Note: the PDK is modified. The flow below ran on ASAP7 with modified .lib files, in which the cells' delays, pin capacitances and power were randomly rescaled. The results are therefore not those of the original ASAP7. The other PDK files (.lef, .gds, wire RC) are unchanged.

<file path="src/rtl/sap_ctrl_seq.sv">
// sap_ctrl_seq: instruction-cycle sequencer for the 16-bit SAP computer
// Ports: clk, rst (async active-low); run starts from IDLE; ir_in holds the
// current instruction (opcode [15:12]); flag_c/flag_z are ALU flags; mem_ready
// completes a memory access. Outputs are the datapath control strobes, halted,
// sticky bus_err on memory timeout, and the 3-bit state encoding.
module sap_ctrl_seq #(
  parameter int TIMEOUT = 15
) (
  input  logic        clk,
  input  logic        rst,
  input  logic        run,
  input  logic [15:0] ir_in,
  input  logic        flag_c,
  input  logic        flag_z,
  input  logic        mem_ready,
  output logic        pc_inc,
  output logic        pc_write,
  output logic        pc_oe,
  output logic        mar_load,
  output logic        mem_re,
  output logic        mem_we,
  output logic        mem_oe,
  output logic        ir_load,
  output logic        ir_oe,
  output logic        a_load,
  output logic        a_oe,
  output logic        b_load,
  output logic        alu_oe,
  output logic        alu_sub,
  output logic        flags_load,
  output logic        out_load,
  output logic        halted,
  output logic        bus_err,
  output logic [2:0]  state
);
  localparam logic [2:0] IDLE = 3'd0;
  localparam logic [2:0] F0   = 3'd1;
  localparam logic [2:0] F1   = 3'd2;
  localparam logic [2:0] DEC  = 3'd3;
  localparam logic [2:0] E0   = 3'd4;
  localparam logic [2:0] E1   = 3'd5;
  localparam logic [2:0] E2   = 3'd6;
  localparam logic [2:0] HALT = 3'd7;
  localparam int CW = $clog2(TIMEOUT + 1);
  logic [3:0]    op;
  logic [CW-1:0] cnt;
  logic [2:0]    nxt;
  logic          mem_st, tmo, ok, e0, e1, e2;
  logic          lda, add, sub, sta, ldi, jmp, jc, jz, outi, memop;
  logic          unused_ir;
  assign unused_ir = ^ir_in[11:0];
  assign e0     = state == E0;
  assign e1     = state == E1;
  assign e2     = state == E2;
  assign lda    = op == 4'd1;
  assign add    = op == 4'd2;
  assign sub    = op == 4'd3;
  assign sta    = op == 4'd4;
  assign ldi    = op == 4'd5;
  assign jmp    = op == 4'd6;
  assign jc     = op == 4'd7;
  assign jz     = op == 4'd8;
  assign outi   = op == 4'd14;
  assign memop  = lda | add | sub | sta;
  assign mem_st = state == F1 || e1;
  assign ok     = mem_st && mem_ready;
  // Abort on the cycle the wait count would reach TIMEOUT; a ready in that
  // same cycle still wins because tmo requires mem_ready low.
  assign tmo    = mem_st && !mem_ready && cnt == CW'(TIMEOUT - 1);
  always_comb begin
    nxt = state;
    case (state)
      IDLE:    nxt = run ? F0 : IDLE;
      F0:      nxt = F1;
      F1:      nxt = mem_ready ? DEC : tmo ? HALT : F1;
      DEC:     nxt = ir_in[15:12] == 4'd15 ? HALT : E0;
      E0:      nxt = memop ? E1 : F0;
      E1:      nxt = mem_ready ? ((add | sub) ? E2 : F0) : tmo ? HALT : E1;
      E2:      nxt = F0;
      default: nxt = HALT;
    endcase
  end
  always_ff @(posedge clk or negedge rst)
    if (!rst) begin
      state   <= IDLE;
      op      <= '0;
      cnt     <= '0;
      bus_err <= 1'b0;
    end else begin
      state <= nxt;
      if (state == DEC) op <= ir_in[15:12];
      cnt <= (mem_st && !mem_ready) ? cnt + 1'b1 : '0;
      if (tmo) bus_err <= 1'b1;
    end
  assign pc_oe      = state == F0;
  assign mar_load   = state == F0 || (e0 && memop);
  assign mem_re     = state == F1 || (e1 && !sta);
  assign mem_we     = e1 && sta;
  assign mem_oe     = ok && !(e1 && sta);
  assign ir_load    = state == F1 && mem_ready;
  assign pc_inc     = state == F1 && mem_ready;
  assign ir_oe      = e0 && (memop | ldi | jmp | jc | jz);
  assign a_load     = (e1 && lda && mem_ready) || (e0 && ldi) || e2;
  assign a_oe       = (e1 && sta) || (e0 && outi);
  assign b_load     = e1 && (add | sub) && mem_ready;
  assign alu_oe     = e2;
  assign alu_sub    = e2 && sub;
  assign flags_load = e2;
  assign pc_write   = e0 && (jmp || (jc && flag_c) || (jz && flag_z));
  assign out_load   = e0 && outi;
  assign halted     = state == HALT;
endmodule

</file>
<file path="config.mk">
export PLATFORM = asap7
export DESIGN_NAME = sap_ctrl_seq
export DESIGN_NICKNAME = d
export VERILOG_FILES = /design/src/rtl/sap_ctrl_seq.sv
export SDC_FILE = /design/constraint.sdc
export NUM_CORES = 1
export LEC_CHECK = 0
export ABC_AREA = 1
export BUFFER_PORTS_ARGS = -buffer_cell BUFx2_ASAP7_75t_R
export CELL_PAD_IN_SITES_DETAIL_PLACEMENT = 1
export CELL_PAD_IN_SITES_GLOBAL_PLACEMENT = 2
export CORE_UTILIZATION = 30
export CORNER = TC
export DETAILED_ROUTE_END_ITERATION = 6
export GPL_ROUTABILITY_DRIVEN = 0
export PLACE_DENSITY = 0.85
export SLEW_MARGIN = 15
export SYNTH_ARGS = -nofsm -noshare
export SYNTH_HDL_FRONTEND = slang
export SYNTH_SLANG_ARGS = --single-unit
export TC_NLDM_LIB_FILES = /design/modified/asap7sc7p5t_AO_RVT_TT_nldm_211120.lib /design/modified/asap7sc7p5t_INVBUF_RVT_TT_nldm_220122.lib /design/modified/asap7sc7p5t_OA_RVT_TT_nldm_211120.lib /design/modified/asap7sc7p5t_SIMPLE_RVT_TT_nldm_211120.lib /design/modified/asap7sc7p5t_SEQ_RVT_TT_nldm_220123.lib
</file>
<file path="constraint.sdc">
# times in ps, capacitances in fF
create_clock -name clk -period 180 [get_ports clk]
set_input_delay 18 -clock clk [delete_from_list [all_inputs] [get_ports clk]]
set_output_delay 18 -clock clk [all_outputs]
set_load 2 [all_outputs]
</file>
<file path="asap7_excerpts/config.mk">
# Some lines of asap7/config.mk
# The design's config.mk overrides what is set with ?=.
export DONT_USE_CELLS          = *x1p*_ASAP7* *xp*_ASAP7*
export DONT_USE_CELLS          += SDF* ICG*
export IO_PLACER_H             ?= M4
export IO_PLACER_V             ?= M5
export PLACE_DENSITY ?= 0.60
export MIN_ROUTING_LAYER       ?= M2
export MIN_CLK_ROUTING_LAYER   ?= M4
export MAX_ROUTING_LAYER       ?= M7
</file>
<file path="asap7_excerpts/tech.lef">
# Some lines of asap7/lef/asap7_tech_1x_201209.lef
LAYER M1
  TYPE ROUTING ;
  DIRECTION VERTICAL ;
  PITCH 0.036 ;
  WIDTH 0.018 ;
END M1
LAYER M2
  TYPE ROUTING ;
  DIRECTION HORIZONTAL ;
  WIDTH 0.018 ;
  PITCH 0.045 0.036 ;
END M2
LAYER M3
  TYPE ROUTING ;
  DIRECTION VERTICAL ;
  PITCH 0.036 ;
  WIDTH 0.018 ;
END M3
LAYER M4
  TYPE ROUTING ;
  DIRECTION HORIZONTAL ;
  PITCH 0.048 ;
  WIDTH 0.024 ;
END M4
LAYER M5
  TYPE ROUTING ;
  DIRECTION VERTICAL ;
  PITCH 0.048 ;
  WIDTH 0.024 ;
END M5
LAYER M6
  TYPE ROUTING ;
  DIRECTION HORIZONTAL ;
  PITCH 0.064 ;
  WIDTH 0.032 ;
END M6
LAYER M7
  TYPE ROUTING ;
  DIRECTION VERTICAL ;
  PITCH 0.064 ;
  WIDTH 0.032 ;
  TYPE ROUTING ;
  DIRECTION VERTICAL ;
END M7
# Some lines of asap7/lef/asap7sc7p5t_28_R_1x_220121a.lef
SITE asap7sc7p5t
  CLASS CORE ;
  SIZE 0.054 BY 0.270 ;
END asap7sc7p5t
</file>
<file path="asap7_excerpts/setRC.tcl">
# Some lines of asap7/setRC.tcl
# Resistance in kohm and capacitance in fF, per um of wire. Final timing uses extracted values instead.
set_layer_rc -layer M2 -resistance 4.62311E-02 -capacitance 1.84542E-01
set_layer_rc -layer M3 -resistance 3.63251E-02 -capacitance 1.53955E-01
set_layer_rc -layer M4 -resistance 2.03083E-02 -capacitance 1.89434E-01
set_layer_rc -layer M5 -resistance 1.93005E-02 -capacitance 1.71593E-01
set_layer_rc -layer M6 -resistance 1.18619E-02 -capacitance 1.76146E-01
set_layer_rc -layer M7 -resistance 1.25311E-02 -capacitance 1.47030E-01
set_wire_rc -signal -resistance 3.23151E-02 -capacitance 1.73323E-01
set_wire_rc -clock -resistance 5.13971E-02 -capacitance 1.44549E-01
</file>
<file path="asap7_excerpts/modified/cells.lib">
/* modified .lib: these are not the original PDK's values */
/* An excerpt, not the whole library; the values are the modified ones that the flow read. Cells:
   for some kinds of gate, the type with the most total area after synthesis (run 1). It also covers
   part of the worst setup path after layout (run 1). Delay tables are given for some arcs of that
   path, cut to the rows and columns near its slews and loads. Where several tables fit an arc's
   edges, the slowest sets its delay; tables that set no delay on this path are left out. Further
   tables are examples, with their first few index points only. Units and nominal conditions, the
   same in each file, are given once. Everything else is left out. */
/* /design/modified/asap7sc7p5t_AO_RVT_TT_nldm_211120.lib (modified) */
library (asap7sc7p5t_AO_RVT_TT_nldm_211120) {
  delay_model : table_lookup;
  capacitive_load_unit (1,ff);
  leakage_power_unit : "1pW";
  time_unit : "1ps";
  voltage_unit : "1V";
  nom_voltage : 0.7;
  lu_table_template (delay_template_7x7_x1) {
    variable_1 : input_net_transition;
    variable_2 : total_output_net_capacitance;
  }
  cell (AO21x1_ASAP7_75t_R) {
    area : 0.08748;
    leakage_power () {
      value : 109.2;
    }
    pin (Y) {
      direction : output;
      function : "(A1 * A2) + (B)";
      timing () {
        related_pin : "B";
        timing_sense : positive_unate;
        timing_type : combinational;
        when : "(!A1 * A2)";
        cell_fall (delay_template_7x7_x1) {
          index_1 ("5, 10, 20");
          index_2 ("0.72, 1.44");
          values ( \
            "19.5614, 22.4295", \
            "20.7349, 23.6033", \
            "23.1404, 25.9897" \
          );
        }
      }
    }
    pin (A1) {
      direction : input;
      capacitance : 0.533784;
    }
    pin (A2) {
      direction : input;
      capacitance : 0.547219;
    }
    pin (B) {
      direction : input;
      capacitance : 0.547908;
    }
  }
}
/* /design/modified/asap7sc7p5t_INVBUF_RVT_TT_nldm_220122.lib (modified) */
library (asap7sc7p5t_INVBUF_RVT_TT_nldm_211120) {
  lu_table_template (delay_template_7x7_x1) {
    variable_1 : input_net_transition;
    variable_2 : total_output_net_capacitance;
  }
  power_lut_template (power_template_7x7_x1) {
    variable_1 : input_transition_time;
    variable_2 : total_output_net_capacitance;
  }
  cell (BUFx12f_ASAP7_75t_R) {
    area : 0.26244;
    leakage_power () {
      value : 417.458;
    }
    pin (Y) {
      direction : output;
      function : "A";
    }
    pin (A) {
      direction : input;
      capacitance : 2.46002;
    }
  }
  cell (BUFx3_ASAP7_75t_R) {
    area : 0.08748;
    pin (Y) {
      direction : output;
      function : "A";
      timing () {
        related_pin : "A";
        timing_sense : positive_unate;
        timing_type : combinational;
        cell_fall (delay_template_7x7_x1) {
          index_1 ("5, 10");
          index_2 ("1.44, 2.88");
          values ( \
            "16.4731, 18.678", \
            "18.1496, 20.3607" \
          );
        }
      }
    }
    pin (A) {
      direction : input;
      capacitance : 0.661069;
    }
  }
  cell (BUFx6f_ASAP7_75t_R) {
    area : 0.1458;
    pin (Y) {
      direction : output;
      function : "A";
      timing () {
        related_pin : "A";
        timing_sense : positive_unate;
        timing_type : combinational;
        cell_fall (delay_template_7x7_x1) {
          index_1 ("40, 80");
          index_2 ("2.88, 5.76, 11.52");
          values ( \
            "27.001, 29.3063, 33.166", \
            "35.2227, 37.7322, 41.753" \
          );
        }
      }
    }
    pin (A) {
      direction : input;
      capacitance : 1.26301;
    }
  }
  cell (INVx1_ASAP7_75t_R) {
    area : 0.04374;
    leakage_power () {
      value : 25.0678;
    }
    pin (Y) {
      direction : output;
      function : "!A";
      internal_power () {
        related_pin : "A";
        rise_power (power_template_7x7_x1) {
          index_1 ("5, 10");
          index_2 ("0.72, 1.44");
          values ( \
            "0.15197, 0.155946", \
            "0.145296, 0.149047" \
          );
        }
      }
    }
    pin (A) {
      direction : input;
      capacitance : 0.464946;
    }
  }
  cell (INVx3_ASAP7_75t_R) {
    area : 0.0729;
    pin (Y) {
      direction : output;
      function : "!A";
      timing () {
        related_pin : "A";
        timing_sense : negative_unate;
        timing_type : combinational;
        cell_fall (delay_template_7x7_x1) {
          index_1 ("10, 20");
          index_2 ("1.44, 2.88, 5.76");
          values ( \
            "5.98048, 7.76144, 10.6797", \
            "7.79905, 10.2187, 13.9224" \
          );
        }
      }
    }
    pin (A) {
      direction : input;
      capacitance : 1.32515;
    }
  }
}
/* /design/modified/asap7sc7p5t_OA_RVT_TT_nldm_211120.lib (modified) */
library (asap7sc7p5t_OA_RVT_TT_nldm_211120) {
  lu_table_template (delay_template_7x7_x1) {
    variable_1 : input_net_transition;
    variable_2 : total_output_net_capacitance;
  }
  cell (OAI21x1_ASAP7_75t_R) {
    area : 0.11664;
    leakage_power () {
      value : 92.4561;
    }
    pin (Y) {
      direction : output;
      function : "(!A1 * !A2) + (!B)";
      timing () {
        related_pin : "A1";
        timing_sense : negative_unate;
        timing_type : combinational;
        cell_rise (delay_template_7x7_x1) {
          index_1 ("5, 10");
          index_2 ("0.72, 1.44, 2.88");
          values ( \
            "8.26528, 10.5451, 15.0698", \
            "9.47888, 11.7816, 16.3348" \
          );
        }
      }
    }
    pin (A1) {
      direction : input;
      capacitance : 0.845424;
    }
    pin (A2) {
      direction : input;
      capacitance : 0.723898;
    }
    pin (B) {
      direction : input;
      capacitance : 0.950524;
    }
  }
}
/* /design/modified/asap7sc7p5t_SIMPLE_RVT_TT_nldm_211120.lib (modified) */
library (asap7sc7p5t_SIMPLE_RVT_TT_nldm_211120) {
  lu_table_template (delay_template_7x7_x1) {
    variable_1 : input_net_transition;
    variable_2 : total_output_net_capacitance;
  }
  power_lut_template (power_template_7x7_x1) {
    variable_1 : input_transition_time;
    variable_2 : total_output_net_capacitance;
  }
  cell (AND2x2_ASAP7_75t_R) {
    area : 0.08748;
    leakage_power () {
      value : 92.8673;
    }
    pin (Y) {
      direction : output;
      function : "(A * B)";
      timing () {
        related_pin : "A";
        timing_sense : positive_unate;
        timing_type : combinational;
        cell_rise (delay_template_7x7_x1) {
          index_1 ("5, 10, 20");
          index_2 ("1.44, 2.88, 5.76");
          values ( \
            "13.1465, 15.5707, 19.7825", \
            "13.9659, 16.3828, 20.6109", \
            "15.5278, 17.9405, 22.1578" \
          );
        }
      }
    }
    pin (A) {
      direction : input;
      capacitance : 0.526825;
    }
    pin (B) {
      direction : input;
      capacitance : 0.573691;
    }
  }
  cell (NAND3x1_ASAP7_75t_R) {
    area : 0.16038;
    leakage_power () {
      value : 127.515;
    }
    pin (Y) {
      direction : output;
      function : "(!A) + (!B) + (!C)";
      internal_power () {
        related_pin : "C";
        rise_power (power_template_7x7_x1) {
          index_1 ("5, 10, 20");
          index_2 ("0.72, 1.44");
          values ( \
            "0.676653, 0.676586", \
            "0.663854, 0.667046", \
            "0.656695, 0.653525" \
          );
        }
      }
    }
    pin (A) {
      direction : input;
      capacitance : 1.33239;
    }
    pin (B) {
      direction : input;
      capacitance : 1.29814;
    }
    pin (C) {
      direction : input;
      capacitance : 1.24424;
    }
  }
  cell (NAND3x2_ASAP7_75t_R) {
    area : 0.2916;
    pin (Y) {
      direction : output;
      function : "(!A) + (!B) + (!C)";
      timing () {
        related_pin : "B";
        timing_sense : negative_unate;
        timing_type : combinational;
        cell_rise (delay_template_7x7_x1) {
          index_1 ("10, 20");
          index_2 ("1.44, 2.88");
          values ( \
            "8.10688, 9.85091", \
            "10.129, 11.9116" \
          );
        }
      }
    }
    pin (A) {
      direction : input;
      capacitance : 2.72316;
    }
    pin (B) {
      direction : input;
      capacitance : 2.6619;
    }
    pin (C) {
      direction : input;
      capacitance : 2.45621;
    }
  }
  cell (NOR2x1_ASAP7_75t_R) {
    area : 0.08748;
    leakage_power () {
      value : 49.2377;
    }
    pin (Y) {
      direction : output;
      function : "(!A * !B)";
      timing () {
        related_pin : "A";
        timing_sense : negative_unate;
        timing_type : combinational;
        cell_rise (delay_template_7x7_x1) {
          index_1 ("5, 10");
          index_2 ("0.72, 1.44, 2.88");
          values ( \
            "8.9263, 11.6247, 16.9406", \
            "10.3724, 13.0921, 18.4357" \
          );
        }
      }
    }
    pin (A) {
      direction : input;
      capacitance : 0.821115;
    }
    pin (B) {
      direction : input;
      capacitance : 0.834088;
    }
  }
  cell (OR4x1_ASAP7_75t_R) {
    area : 0.10206;
    leakage_power () {
      value : 54.1844;
    }
    pin (Y) {
      direction : output;
      function : "(A) + (B) + (C) + (D)";
      timing () {
        related_pin : "A";
        timing_sense : positive_unate;
        timing_type : combinational;
        cell_rise (delay_template_7x7_x1) {
          index_1 ("5, 10");
          index_2 ("0.72, 1.44");
          values ( \
            "11.3371, 13.9122", \
            "12.7608, 15.3238" \
          );
        }
      }
    }
    pin (A) {
      direction : input;
      capacitance : 0.643869;
    }
    pin (B) {
      direction : input;
      capacitance : 0.596003;
    }
    pin (C) {
      direction : input;
      capacitance : 0.591599;
    }
    pin (D) {
      direction : input;
      capacitance : 0.612611;
    }
  }
  cell (TIEHIx1_ASAP7_75t_R) {
    area : 0.04374;
    leakage_power () {
      value : 0.727771;
    }
    pin (H) {
      direction : output;
      function : "1";
    }
  }
  cell (XOR2x2_ASAP7_75t_R) {
    area : 0.16038;
    leakage_power () {
      value : 131.612;
    }
    pin (Y) {
      direction : output;
      function : "(A * !B) + (!A * B)";
      timing () {
        related_pin : "A";
        timing_sense : positive_unate;
        timing_type : combinational;
        when : "!B";
        cell_rise (delay_template_7x7_x1) {
          index_1 ("5, 10");
          index_2 ("1.44, 2.88");
          values ( \
            "12.9905, 15.1936", \
            "13.6708, 15.8724" \
          );
        }
      }
    }
    pin (A) {
      direction : input;
      capacitance : 0.745878;
    }
    pin (B) {
      direction : input;
      capacitance : 0.787345;
    }
  }
}
/* /design/modified/asap7sc7p5t_SEQ_RVT_TT_nldm_220123.lib (modified) */
library (asap7sc7p5t_SEQ_RVT_TT_nldm_220123) {
  lu_table_template (delay_template_7x7) {
    variable_1 : input_net_transition;
    variable_2 : total_output_net_capacitance;
  }
  power_lut_template (passive_power_template_7x1) {
    variable_1 : input_transition_time;
  }
  cell (DFFASRHQNx1_ASAP7_75t_R) {
    area : 0.37908;
    leakage_power () {
      value : 150.049;
    }
    pin (QN) {
      direction : output;
      function : "IQN";
      timing () {
        related_pin : "CLK";
        timing_sense : non_unate;
        timing_type : rising_edge;
        cell_fall (delay_template_7x7) {
          index_1 ("10, 20");
          index_2 ("5.76, 11.52");
          values ( \
            "44.4822, 56.1568", \
            "46.2984, 57.9739" \
          );
        }
      }
    }
    pin (CLK) {
      direction : input;
      capacitance : 0.374948;
      internal_power () {
        when : "(!D * !RESETN * !SETN * !QN)";
        rise_power (passive_power_template_7x1) {
          index_1 ("5, 10");
          values ( \
            "0.37649, 0.372392" \
          );
        }
      }
    }
    pin (D) {
      direction : input;
      capacitance : 0.45496;
    }
    pin (RESETN) {
      direction : input;
      capacitance : 0.59923;
    }
    pin (SETN) {
      direction : input;
      capacitance : 0.874355;
    }
    ff (IQN,IQNN) {
      clear : "!SETN";
      clocked_on : "CLK";
      next_state : "!D";
      preset : "!RESETN";
    }
  }
}
</file>
The following results are with the modified .lib, not the original.
-- Word-level counts from Yosys, hierarchy flattened
Index checks and enable logic that the tools add are counted.
- flip-flop bits (word level): 12
- latch bits: 0
- RAM bits: 0
- ROM bits: 0
- input port bits: 22
- output and inout port bits: 21
- word-level logic and storage cells: 72
- memories: 0
- add/sub/neg operators: 1
- $mul: 0
- div/mod/pow operators: 0
- order comparisons: 0
- eq/ne operators: 18
- shift-type cells: 0
- muxes and demuxes: 10
- bitwise operators: 8
- reductions and logical operators: 31
- operator list (cell ; number):
    $pmux W3 S7 ; 1
    $logic_and A1 B1 Y1 ; 19
    $eq A4 B3 Y1 const B ; 4
    $eq A4 B4 Y1 const B ; 4
    $mux W3 ; 5
    $eq A3 B3 Y1 const B ; 4
    $eq A4 B2 Y1 const B ; 2
    $logic_or A1 B1 Y1 ; 8
    $or A1 B1 Y1 ; 8
    $eq A3 B2 Y1 const B ; 2
    $add A4 B1 Y4 const B ; 1
    $eq A4 B1 Y1 const B ; 1
    $mux W2 ; 2
    $mux W4 ; 1
    $eq A3 B1 Y1 const B ; 1
    $logic_not A1 Y1 ; 3
    $logic_not A3 Y1 ; 1
    $mux W1 ; 1

-- Longest topological paths before layout
Gate-level depths: netlist (run 1).
- word-level depth: 9
- gate-level depth with buffers: 8
- depth with buffers taken out: 7

-- Worst setup path after synthesis (run 1)
OpenSTA, ideal clock, no wires.
- path kind: register to output
- start: register state[1]
- end: output port pc_inc
- data arrival time: 137.4 ps
- data required time: 162.0 ps
- setup slack: 24.6 ps
- cell stages (with the launch flop): 8
- buffers on the path: 2
- cell sequence: DFFASRHQNx1 BUFx12f INVx6 NAND3x2 INVx1 NAND2x1 INVx1 BUFx2
- cells in the longest elaborated chain, start to end: 2
- ends and longest elaborated chain (what ; line ; source):
    start, declared ; 34 ; output logic [2:0] state
    start signal, assigned ; 90 ; state <= nxt;
    $eq A3 B2 Y1 ; n/a ;
    $logic_and A1 B1 Y1 ; n/a ;
    end, declared ; 16 ; output logic pc_inc,
Every way passes these cells.

-- Final worst setup path (run 1)
- start: register state[1]
- end: output port mar_load
- cells in the longest elaborated chain, start to end: 3
- elaborated cells between the ends (all ways): 4
- ends and longest elaborated chain (what ; line ; source):
    $eq A3 B3 Y1 ; 52 ; assign e0 = state == E0;
    $logic_and A1 B1 Y1 ; 96 ; assign mar_load = state == F0 || (e0 && memop);
    $logic_or A1 B1 Y1 (*) ; 96 ;
    end, declared ; 19 ; output logic mar_load,
Mark *: on every way between the ends. The rest lies on a longest branch, timed or not.

-- The excerpt's cells in the synthesized netlist (run 1)
- cells by type (library cell ; number ; area of all instances (um^2)):
    DFFASRHQNx1 ; 12 ; 4.549
    NAND3x1 ; 11 ; 1.764
    INVx1 ; 22 ; 0.962
    NOR2x1 ; 9 ; 0.787
    AND2x2 ; 7 ; 0.612
    AO21x1 ; 7 ; 0.612
    NAND3x2 ; 2 ; 0.583
    OAI21x1 ; 5 ; 0.583
    XOR2x2 ; 3 ; 0.481
    BUFx12f ; 1 ; 0.262
    OR4x1 ; 2 ; 0.204
    BUFx6f ; 1 ; 0.146
    BUFx3 ; 1 ; 0.087
    TIEHIx1 ; 1 ; 0.044
    other types (10) ; 40 ; 3.543
    total ; 124 ; 15.222

-- Slew, load and delay along the final worst setup path (run 1)
Loads are pin plus wire capacitance. Wire resistance can move a delay away from a plain table lookup.
- path kind: register to output
- clock arrival at the launching flip-flop: 38.3 ps
- arcs (library cell ; timing arc ; transitions ; input wire delay (ps) ; slew at the input (ps) ; load (fF) ; cell delay (ps)):
    DFFASRHQNx1 ; CLK to QN ; rise to fall ; 0.0 ; 19.1 ; 9.49 ; 53.1
    BUFx6f ; A to Y ; fall to fall ; 1.1 ; 46.3 ; 4.55 ; 29.4
    NAND3x2 ; B to Y ; fall to rise ; 0.7 ; 11.7 ; 2.12 ; 9.3
    INVx3 ; A to Y ; rise to fall ; 0.1 ; 12.6 ; 1.53 ; 6.6
    AO21x1 ; B to Y ; fall to fall ; 0.1 ; 6.5 ; 0.76 ; 20.0
    BUFx3 ; A to Y ; fall to fall ; 0.1 ; 9.4 ; 2.14 ; 18.9
- data arrival time: 177.8 ps
- data required time: 162.0 ps
- setup slack: -15.8 ps

The following results are with the modified .lib, not the original.
==> results of run 1 <==
==> placed cells by master, fill, tap and decap left out, types with 4 or more instances in the layout <==
cell type / Yosys / layout
AO21x1: 7 / 7
BUFx6f: 1 / 8
INVx2: 3 / 7
NAND2x1: 18 / 16
OAI21x1: 5 / 5
INVx1: 22 / 13
BUFx2: 3 / 20
DFFASRHQNx1: 12 / 12
BUFx3: 1 / 34
AND2x2: 7 / 7
AND3x1: 6 / 5
INVx4: 1 / 4
NOR2x1: 9 / 7
TIEHIx1: 1 / 12
NAND3x1: 11 / 10
==> routing by layer <==
metal  vias to the layer above  share of wire
M7                           -              0
M6                           0              0
M5                           0          0.044
M4                          20          0.044
M3                          47           0.55
M2                         657           0.36
M1                         500              -
==> cells by family (layout without fill, tap and decap cells) <==
family                 count (synthesis)  in the layout  share of synthesized area
flip-flops                            12             12                      0.299
buffers and inverters                 34             91                      0.143
AO/OA/AOI/OAI                         17             17                      0.115
AND/OR/NAND/NOR                       57             57                      0.409
other                                  1             12                    0.00287
XOR/XNOR                               3              3                     0.0316
==> flip-flops by register name, summed over array words and instances (netlist names) <==
name,flops
bus_err,1
state,3
cnt,4
op,4
==> what timing repair did <==
| item | CTS | global route |
|---|---|---|
| gates resized for setup | 25 | 21 |
| hold endpoints to repair | 12 | 0 |
| hold buffers | 1 | 0 |
| setup buffers | 17 | 11 |
| endpoints found under the setup margin | 16 | 17 |
| pin swaps | 4 | 6 |
==> worst max path at each step <==
stage / start / endpoint / depth (start not counted)
finish: state[1]$_DFF_PN0_ / mar_load / 5
detailed placement: state[2]$_DFF_PN0_ / mem_oe / 6
CTS: state[1]$_DFF_PN0_ / mar_load / 5
global route: state[1]$_DFF_PN0_ / alu_sub / 4
floorplan: state[1]$_DFF_PN0_ / pc_inc / 7
global placement: state[1]$_DFF_PN0_ / ir_load / 6
==> final cells by class <==
class,instances,area (µm²)
Multi-Input combinational cell,77,8.84
Tap cell,52,1.52
Fill cell,362,26.8
Sequential cell,12,4.55
Tie cell,12,0.525
Timing Repair Buffer,60,5.50
Clock buffer,3,0.219
Inverter,28,1.74
==> metrics by stage <==
step,TNS (ps),hold slack [ps],power [mW],cell area [µm²],std cells
after floorplan,0,6.57,0.0732,15.7,135
after global placement,0,33.2,0.0799,18.8,212
after detailed placement,0,33.4,0.0801,18.8,212
after CTS,-118,5.06,0.125,21.4,233
after global routing,-166,4.20,0.128,22.9,244
final,-82.1,5.15,0.125,22.9,244
==> critical path: stages (launching register included) <==
cell and delay, ps:
DFFASRHQNx1 53, BUFx6f 29, NAND3x2 9, INVx3 7, AO21x1 20, BUFx3 19
==> power groups by stage <==
stage	Sequential, mW	Clock, mW	Combinational (mW)
3_3_place_gp	0.0703	0	0.00967
4_1_cts	0.0683	0.0461	0.0103
6_report	0.0682	0.0460	0.0104
3_5_place_dp	0.0703	0	0.00985
2_1_floorplan	0.0703	0	0.00293
5_1_grt	0.0681	0.0488	0.0112
==> impl_metrics.toml, run 1 <==
[status]
status = "finished with violations"
violations = "negative setup slack"

[cts]
clk_pin_slew_worst_paths_ps = 19
cts_made_buffers = 3
clk_latency_ps = 39
cts_tree = "done"
clock-sinks = 12
h-tree-depth = 1
cts_root_buf = "BUFx2"
cts_max_path_buffers = 2

[worst_hold_path]
hold_path.class = "in2reg"
min_path_cells = 2
hold_start = "ir_in[14]"
min_to = "op[2]$_DFFE_PN0P_"

[route]
routedWlPerCell_um = 1.41
viasPerCell = 5.02
drt_wl_total_um = 344
m2_length_um = 124
drtIter0Drc = 4
drtPass1Iterations = 2
vias = 1224
drt_drc_violations_left = 0
ant_nets = 0
dr_wl_m3_um = 188
dr_wl_m4_um = 15

[placed_design]
pre_cts_ws_ps = 16.2
dp_hpwl_um = 262
numPortBuffers = 30

[global_routing]
grt_pass1_vias = 1212
grt.overflow.total = 0
grt_usage = 0.0487
busiest_layer = "M3"
grt_max_degree = 13
m3_usage = 0.110
grt.m4_usage = 0.0110
grt_pass1_wl_um = 539
m2_usage = 0.0941

[flow_run]
drv_cap = 0

[sta]
timing.final.ws_setup_ps = -15.8
drv_slew = 0
hold_viol = 0
min_period_ps = 196
tightestPinTransition_ps = 68.5
max-slew-margin-rel = 0.786
rsz0062_at_grt = "true"
skew_ps = 2.06
max_freq_mhz = 5110
period_share = 1.09
setup-violations-final = 14

[power]
clkPwrFrac = 0.369
switchingPower_uw = 28.0
power_frac_comb = 0.084
powerDensity_mw_per_mm2 = 5450
seq_power_share = 0.547
peakVddDrop_uv = 1710
switching_share = 0.225
p_int_uw = 96.6
p_leak_nw = 16.4

[die]
start_util = 0.307
die_w_um = 9.12
io_pins = 43
die_y_um = 9.12
dieArea_um2 = 83.2
coreArea_um2 = 49.7
rows = 26

[setup_path]
cp_data_required_time_ps = 162
cp_max_fo = 7
crit_path_end_kind = "output port"
crit_type = "reg2out"
arrival_ps = 178
timing.rr.end = "bus_err$_DFFE_PN0P_"
start_kind = "flop"
reg2reg_slack_ps = 10
reg2reg_from = "state[2]$_DFF_PN0_"
r2r_cells = 5

[synthesis]
synth-async-reset-ratio = 1.00
synth_common_cells = "INVx1 (22), NAND2x1 (18), DFFASRHQNx1 (12)"
syn_area_um2 = 15.2
synth.distinct_cells = 24
ys_seq_area_frac = 0.299
synth_warnings = 1
synthCells = 124
avgSynthCellArea_um2 = 0.123
synth_flop_cell = "DFFASRHQNx1"
synth.most_common_cell = "INVx1"
yosys.area.top_type = "DFFASRHQNx1"
synth.top_cell.area_share = 0.299
ys_ff_latch = 12
synth_area_leaders = "DFFASRHQNx1 (30%), NAND3x1 (12%), NAND2x1 (10%), INVx1 (6.3%), NOR2x1 (5.2%)"

[final_layout]
drive_gt1_frac = 0.510
n_antenna_cell = 0
area_delta_synth_final_pct = 50.3
post-route-util = 0.461
nNetsFinal = 216
(Power assumes the default switching activity.)
==> inputs of run 2 (changes only) <==
--- a/config.mk
+++ b/config.mk
@@ -5,15 +5,15 @@
 export SDC_FILE = /design/constraint.sdc
 export NUM_CORES = 1
 export LEC_CHECK = 0
-export ABC_AREA = 1
 export BUFFER_PORTS_ARGS = -buffer_cell BUFx2_ASAP7_75t_R
+export CAP_MARGIN = 15
 export CELL_PAD_IN_SITES_DETAIL_PLACEMENT = 1
 export CELL_PAD_IN_SITES_GLOBAL_PLACEMENT = 2
-export CORE_UTILIZATION = 30
+export CORE_UTILIZATION = 28
 export CORNER = TC
 export DETAILED_ROUTE_END_ITERATION = 6
 export GPL_ROUTABILITY_DRIVEN = 0
-export PLACE_DENSITY = 0.85
+export PLACE_DENSITY = 0.84
 export SLEW_MARGIN = 15
 export SYNTH_ARGS = -nofsm -noshare
 export SYNTH_HDL_FRONTEND = slang
The following results are with the modified .lib, not the original.
==> impl_metrics.toml, run 2 <==
[sta]
min_period_ps = 216
setup-violations-final = 19
max-slew-margin-rel = 0.846
max_freq_mhz = 4640
hold_viol = 0
tightestPinTransition_ps = 49.3
rsz0062_at_grt = "true"
skew_ps = 2.26
timing.final.ws_setup_ps = -35.6
drv_slew = 0
holdWs_ps = 5.12
period_share = 1.20

[route]
vias = 1158
drt_wl_total_um = 335
drtPass1Iterations = 2
viasPerCell = 5.44
drt_drc_violations_left = 0
drtIter0Drc = 17
routedWlPerCell_um = 1.57
ant_nets = 0

[final_layout]
drive_gt1_frac = 0.570
final_common_cell = "BUFx3"
final_cell_count_no_fill = 213
multi_input_comb_area_um2 = 7.23
nNetsFinal = 188
fin_area_um2 = 19.8
reg_top3 = "cnt: 4 flops, op: 4 flops, state: 3 flops"
seq_area_um2 = 4.55
area_delta_synth_final_pct = 54.7
post-route-util = 0.456
fillers = 294
final_cell_mix = "BUFx3 (27), BUFx2 (20), AND3x1 (12), DFFASRHQNx1 (12), TIEHIx1 (12)"
n_antenna_cell = 0

[worst_hold_path]
hold_path.class = "in2async"

[synthesis]
synth-async-reset-ratio = 1.00
synth.top_cell.area_share = 0.356
ys_ff_latch = 12
yosys.area.top_type = "DFFASRHQNx1"
synth_area_leaders = "DFFASRHQNx1 (36%), AND3x1 (9.6%), AND2x2 (5.5%), XNOR2x2 (5.0%), AO21x1 (4.8%)"
synthCells = 103
synth_xor_area_frac = 0.0502
synth.most_common_cell = "AND3x1"
synth_flop_cell = "DFFASRHQNx1"
synth_compound_area_frac = 0.128
synth.distinct_cells = 27
synthSimpleGateAreaFrac = 0.365
syn_area_um2 = 12.8
synth_common_cells = "AND3x1 (14), DFFASRHQNx1 (12), INVx1 (10)"
synth_adder_area_share = 0
synth_comb_area_leader = "simple AND/OR/NAND/NOR gates"
ys_seq_area_frac = 0.356
avgSynthCellArea_um2 = 0.124
synth_warnings = 1

[placed_design]
pre_cts_ws_ps = 5.32
dp_hpwl_um = 249
place_area_um2 = 17.0
numPortBuffers = 30
dp_cells = 194

[setup_path]
crit_path_end_kind = "output port"
cp_top_family = "flip-flops"
worstPathCellList = "NOR2x1, AND2x2, AND3x1, AO21x1, AO21x1, BUFx3"
arrival_ps = 198
slowest_stage = "DFFASRHQNx1"
crit_buf_inv = 1
slowest_delay_ps = 48
crit_type = "reg2out"
start_kind = "flop"
path_common_cell = "AO21x1"
cp_data_required_time_ps = 162
cp_max_fo = 5

[die]
start_util = 0.295
die_y_um = 8.76
rows = 24
dieArea_um2 = 76.7
io_pins = 43
die_w_um = 8.76
coreArea_um2 = 43.4

[global_routing]
grt_pass1_wl_um = 544
grt_usage = 0.0558
grt_pass1_vias = 1203
grt_max_degree = 13
grt.overflow.total = 0

[flow_run]
drv_cap = 0

[cts]
clk_pin_slew_worst_paths_ps = 20
cts_made_buffers = 3
clock-sinks = 12
cts_root_buf = "BUFx2"
clk_latency_ps = 40
h-tree-depth = 1
cts_tree = "done"
cts_max_path_buffers = 2

[power]
p_leak_nw = 10.3
peakVddDrop_uv = 5200
powerDensity_mw_per_mm2 = 39400

[status]
status = "finished with violations"
violations = "negative setup slack"
run 2: cell types whose count changed after synthesis, sizes merged, moves of 4 or more:
cell	change
AND3	+8
INV	-16
NAND2	-15
NAND3	-13
OR2	+6
OR3	+4
XNOR2	+4
run 2: cells by family after synthesis:
| family | after synthesis |
|---|---|
| AND/OR/NAND/NOR | 51 |
| buffers and inverters | 19 |
| AO/OA/AOI/OAI | 16 |
| flip-flops | 12 |
| XOR/XNOR | 4 |
| other | 1 |
run 2: through the flow:
stage	TNS (ps)	total power, mW
after global placement	0	0.573
after CTS	-323	0.755
final	-318	0.780
after detailed placement	0	0.576
after floorplan	0	0.478
after global routing	-446	0.803
run 2: final cells by class:
class / instances / share of cell area
tie cells: 12 / 0.0265
clock buffers: 4 / 0.0169
multi-input cells: 71 / 0.366
inverters: 12 / 0.0361
flip-flops and latches: 12 / 0.230
well taps: 48 / 0.0707
repair buffers: 54 / 0.254
run 2: worst paths after layout:
kind                               startpoint                 end  slack (ps)  cells past startpoint
max                        state[0]$_DFF_PN0_              a_load         -36                      6
min                                       rst    cnt[0]$_DFF_PN0_           5                      2
max reg2reg                state[0]$_DFF_PN0_  state[1]$_DFF_PN0_         -20                      7
min reg2reg                  cnt[2]$_DFF_PN0_    cnt[2]$_DFF_PN0_          42                      2
max in group asynchronous                 rst   op[3]$_DFFE_PN0P_         162                      2
min in group clk                    ir_in[13]   op[1]$_DFFE_PN0P_          14                      3
run 2: worst register-to-register path, stage by stage, from the launching register on:
cell	delay, ps
DFFASRHQNx1	48
BUFx3	28
BUFx6f	17
BUFx6f	16
OR3x1	27
AND3x1	13
OR4x1	28
AO21x1	21
run 2: layer usage:
metal  track usage  wire length [µm]  part of all wire
M2          0.0961               113              0.34
M3           0.132               186              0.56
M4          0.0252                23             0.069
M5          0.0146                12             0.036
M6               0                 0                 0
M7               0                 0                 0
run 2: where the power goes:
group | total (mW) | switching, mW | internal [mW] | leakage, nW
logic | 0.525 | 0.189 | 0.336 | 9.13
clock network | 0.0643 | 0.0239 | 0.0404 | 0.183
registers | 0.191 | 0.0417 | 0.149 | 1.03
run 2: what timing repair did:
item / 4_1_cts / 5_1_grt
hold endpoints to repair: 12 / 0
hold buffers: 1 / 0
setup endpoints to repair: 16 / 22
pin swaps: 6 / 5
setup buffers: 13 / 3
gates resized for setup: 30 / 5
==> inputs of run 3 (changes only) <==
--- a/config.mk
+++ b/config.mk
@@ -9,11 +9,12 @@
 export CAP_MARGIN = 15
 export CELL_PAD_IN_SITES_DETAIL_PLACEMENT = 1
 export CELL_PAD_IN_SITES_GLOBAL_PLACEMENT = 2
+export CORE_MARGIN = 1
 export CORE_UTILIZATION = 28
 export CORNER = TC
 export DETAILED_ROUTE_END_ITERATION = 6
 export GPL_ROUTABILITY_DRIVEN = 0
-export PLACE_DENSITY = 0.84
+export PLACE_DENSITY_LB_ADDON = 0.1
 export SLEW_MARGIN = 15
 export SYNTH_ARGS = -nofsm -noshare
 export SYNTH_HDL_FRONTEND = slang
==> constraint.sdc (replaced) <==
# times in ps, capacitances in fF
create_clock -name clk -period 180 [get_ports clk]
set_input_delay 18 -clock clk [delete_from_list [all_inputs] [get_ports clk]]
set_output_delay 18 -clock clk [all_outputs]
set_load 5 [all_outputs]
The following results are with the modified .lib, not the original.
==> impl_metrics.toml, run 3 (synthesized netlist as in run 2, its figures left out) <==
[status]
status = "finished with violations"
violations = "negative setup slack"

[cts]
cts_max_path_buffers = 2
h-tree-depth = 1
cts_made_buffers = 3
clk_latency_ps = 40
cts_root_buf = "BUFx2"
clock-sinks = 12
clk_pin_slew_worst_paths_ps = 21
cts_tree = "done"

[setup_path]
timing.rr.end = "state[1]$_DFF_PN0_"
arrival_ps = 200
reg2reg_slack_ps = -21
start_kind = "flop"
path_common_cell = "BUFx6f"
crit_end = "mem_oe"
slowest_delay_ps = 43
worstPathCellList = "BUFx6f, INVx8, OR3x1, AND2x2, NOR2x2, AND2x4, BUFx6f"
cp-startpoint = "state[0]$_DFF_PN0_"
reg2reg_from = "state[0]$_DFF_PN0_"
r2r_cells = 8
crit_type = "reg2out"
crit_path_end_kind = "output port"
slowest_stage = "DFFASRHQNx1"
cp_data_required_time_ps = 162
cp_max_fo = 4

[sta]
drv_slew = 0
rsz0062_at_grt = "true"
tightestPinTransition_ps = 46.8
min_period_ps = 218
timing.final.ws_setup_ps = -38.0
hold_viol = 0
fin_tns_setup_ps = -410
period_share = 1.21
max-slew-margin-rel = 0.854
setup-violations-final = 22
skew_ps = 2.27
max_freq_mhz = 4590

[global_routing]
m2_usage = 0.118
grt_usage = 0.0552
busiest_layer = "M2"
grt_pass1_vias = 1128
grt_pass1_wl_um = 531
m3_usage = 0.104
grt.overflow.total = 0
grt.m4_usage = 0.0214
grt_max_degree = 13

[power]
powerDensity_mw_per_mm2 = 42000
peakVddDrop_uv = 5600
p_leak_nw = 12.0

[placed_design]
place_area_um2 = 17.7
dp_hpwl_um = 257
numPortBuffers = 30

[die]
rows = 24
coreArea_um2 = 43.4
die_w_um = 8.76
dieArea_um2 = 76.7
die_y_um = 8.76
start_util = 0.295
io_pins = 43

[route]
vias = 1167
drt_drc_violations_left = 0
drtPass1Iterations = 2
drtIter0Drc = 11
drt_wl_total_um = 326
ant_nets = 0
viasPerCell = 5.43
routedWlPerCell_um = 1.52

[final_layout]
nNetsFinal = 190
area_delta_synth_final_pct = 67.5
final_common_cell = "BUFx6f"
fin_area_um2 = 21.4
multi_input_comb_area_um2 = 7.90
post-route-util = 0.494
n_antenna_cell = 0
reg_top3 = "cnt: 4 flops, op: 4 flops, state: 3 flops"
seq_area_um2 = 4.55
fillers = 299
drive_gt1_frac = 0.605
final_cell_mix = "BUFx6f (22), BUFx3 (20), BUFx2 (17), DFFASRHQNx1 (12), TIEHIx1 (12)"

[flow_run]
drv_cap = 0

[worst_hold_path]
hold_path.class = "in2async"
==> run 3: stage by stage <==
stage	setup slack [ps]	instances	total power [mW]	hold WS (ps)
floorplan	-1.42	114	0.526	6.57
global placement	-1.71	199	0.661	34.2
detailed placement	-2.47	199	0.664	34.4
CTS	-38.6	213	0.871	4.12
global route	-45.9	215	0.925	3.39
finish	-38.0	215	0.899	4.16
==> run 3: critical path: cells and delay by family (launching register included) <==
kind	cells	cell delay (ps)
buffers and inverters	3	45
flip-flops	1	43
AND/OR/NAND/NOR	4	70
==> run 3: cell type report <==
| type | instances | area share |
|---|---|---|
| clock buffers | 4 | 0.0157 |
| inverters | 12 | 0.0340 |
| multi-input cells | 71 | 0.369 |
| flip-flops and latches | 12 | 0.212 |
| well taps | 48 | 0.0654 |
| tie cells | 12 | 0.0245 |
| repair buffers | 56 | 0.279 |
==> run 3: metal layers <==
layer  wire [µm]  part of all wire
M2           133              0.41
M7             0                 0
M3           151              0.46
M5            15             0.046
M6             0                 0
M4            25             0.077
==> run 3: worst min path at each step <==
stage                                     end  start  slack, ps  depth (start not counted)
after floorplan           bus_err$_DFFE_PN0P_    rst          7                          0
after global placement     state[0]$_DFF_PN0_    rst         34                          1
after detailed placement   state[0]$_DFF_PN0_    rst         34                          1
after CTS                  state[0]$_DFF_PN0_    rst          4                          2
after global routing       state[0]$_DFF_PN0_    rst          3                          2
final                      state[1]$_DFF_PN0_    rst          4                          2
==> run 3: what timing repair did <==
item / in CTS / in global routing
endpoints found under the setup margin: 17 / 23
setup buffers: 9 / 2
pin swaps: 6 / 9
hold buffers: 1 / 0
resized for setup: 55 / 13
endpoints found under the hold margin: 12 / 0
==> run 3: power by group <==
| group | switching [mW] | total, mW | leakage [nW] | internal [mW] |
|---|---|---|---|---|
| Combinational | 0.249 | 0.643 | 10.8 | 0.395 |
| Sequential | 0.0413 | 0.190 | 1.03 | 0.149 |
| Clock | 0.0248 | 0.0652 | 0.183 | 0.0404 |
| Total | 0.315 | 0.899 | 12.0 | 0.584 |
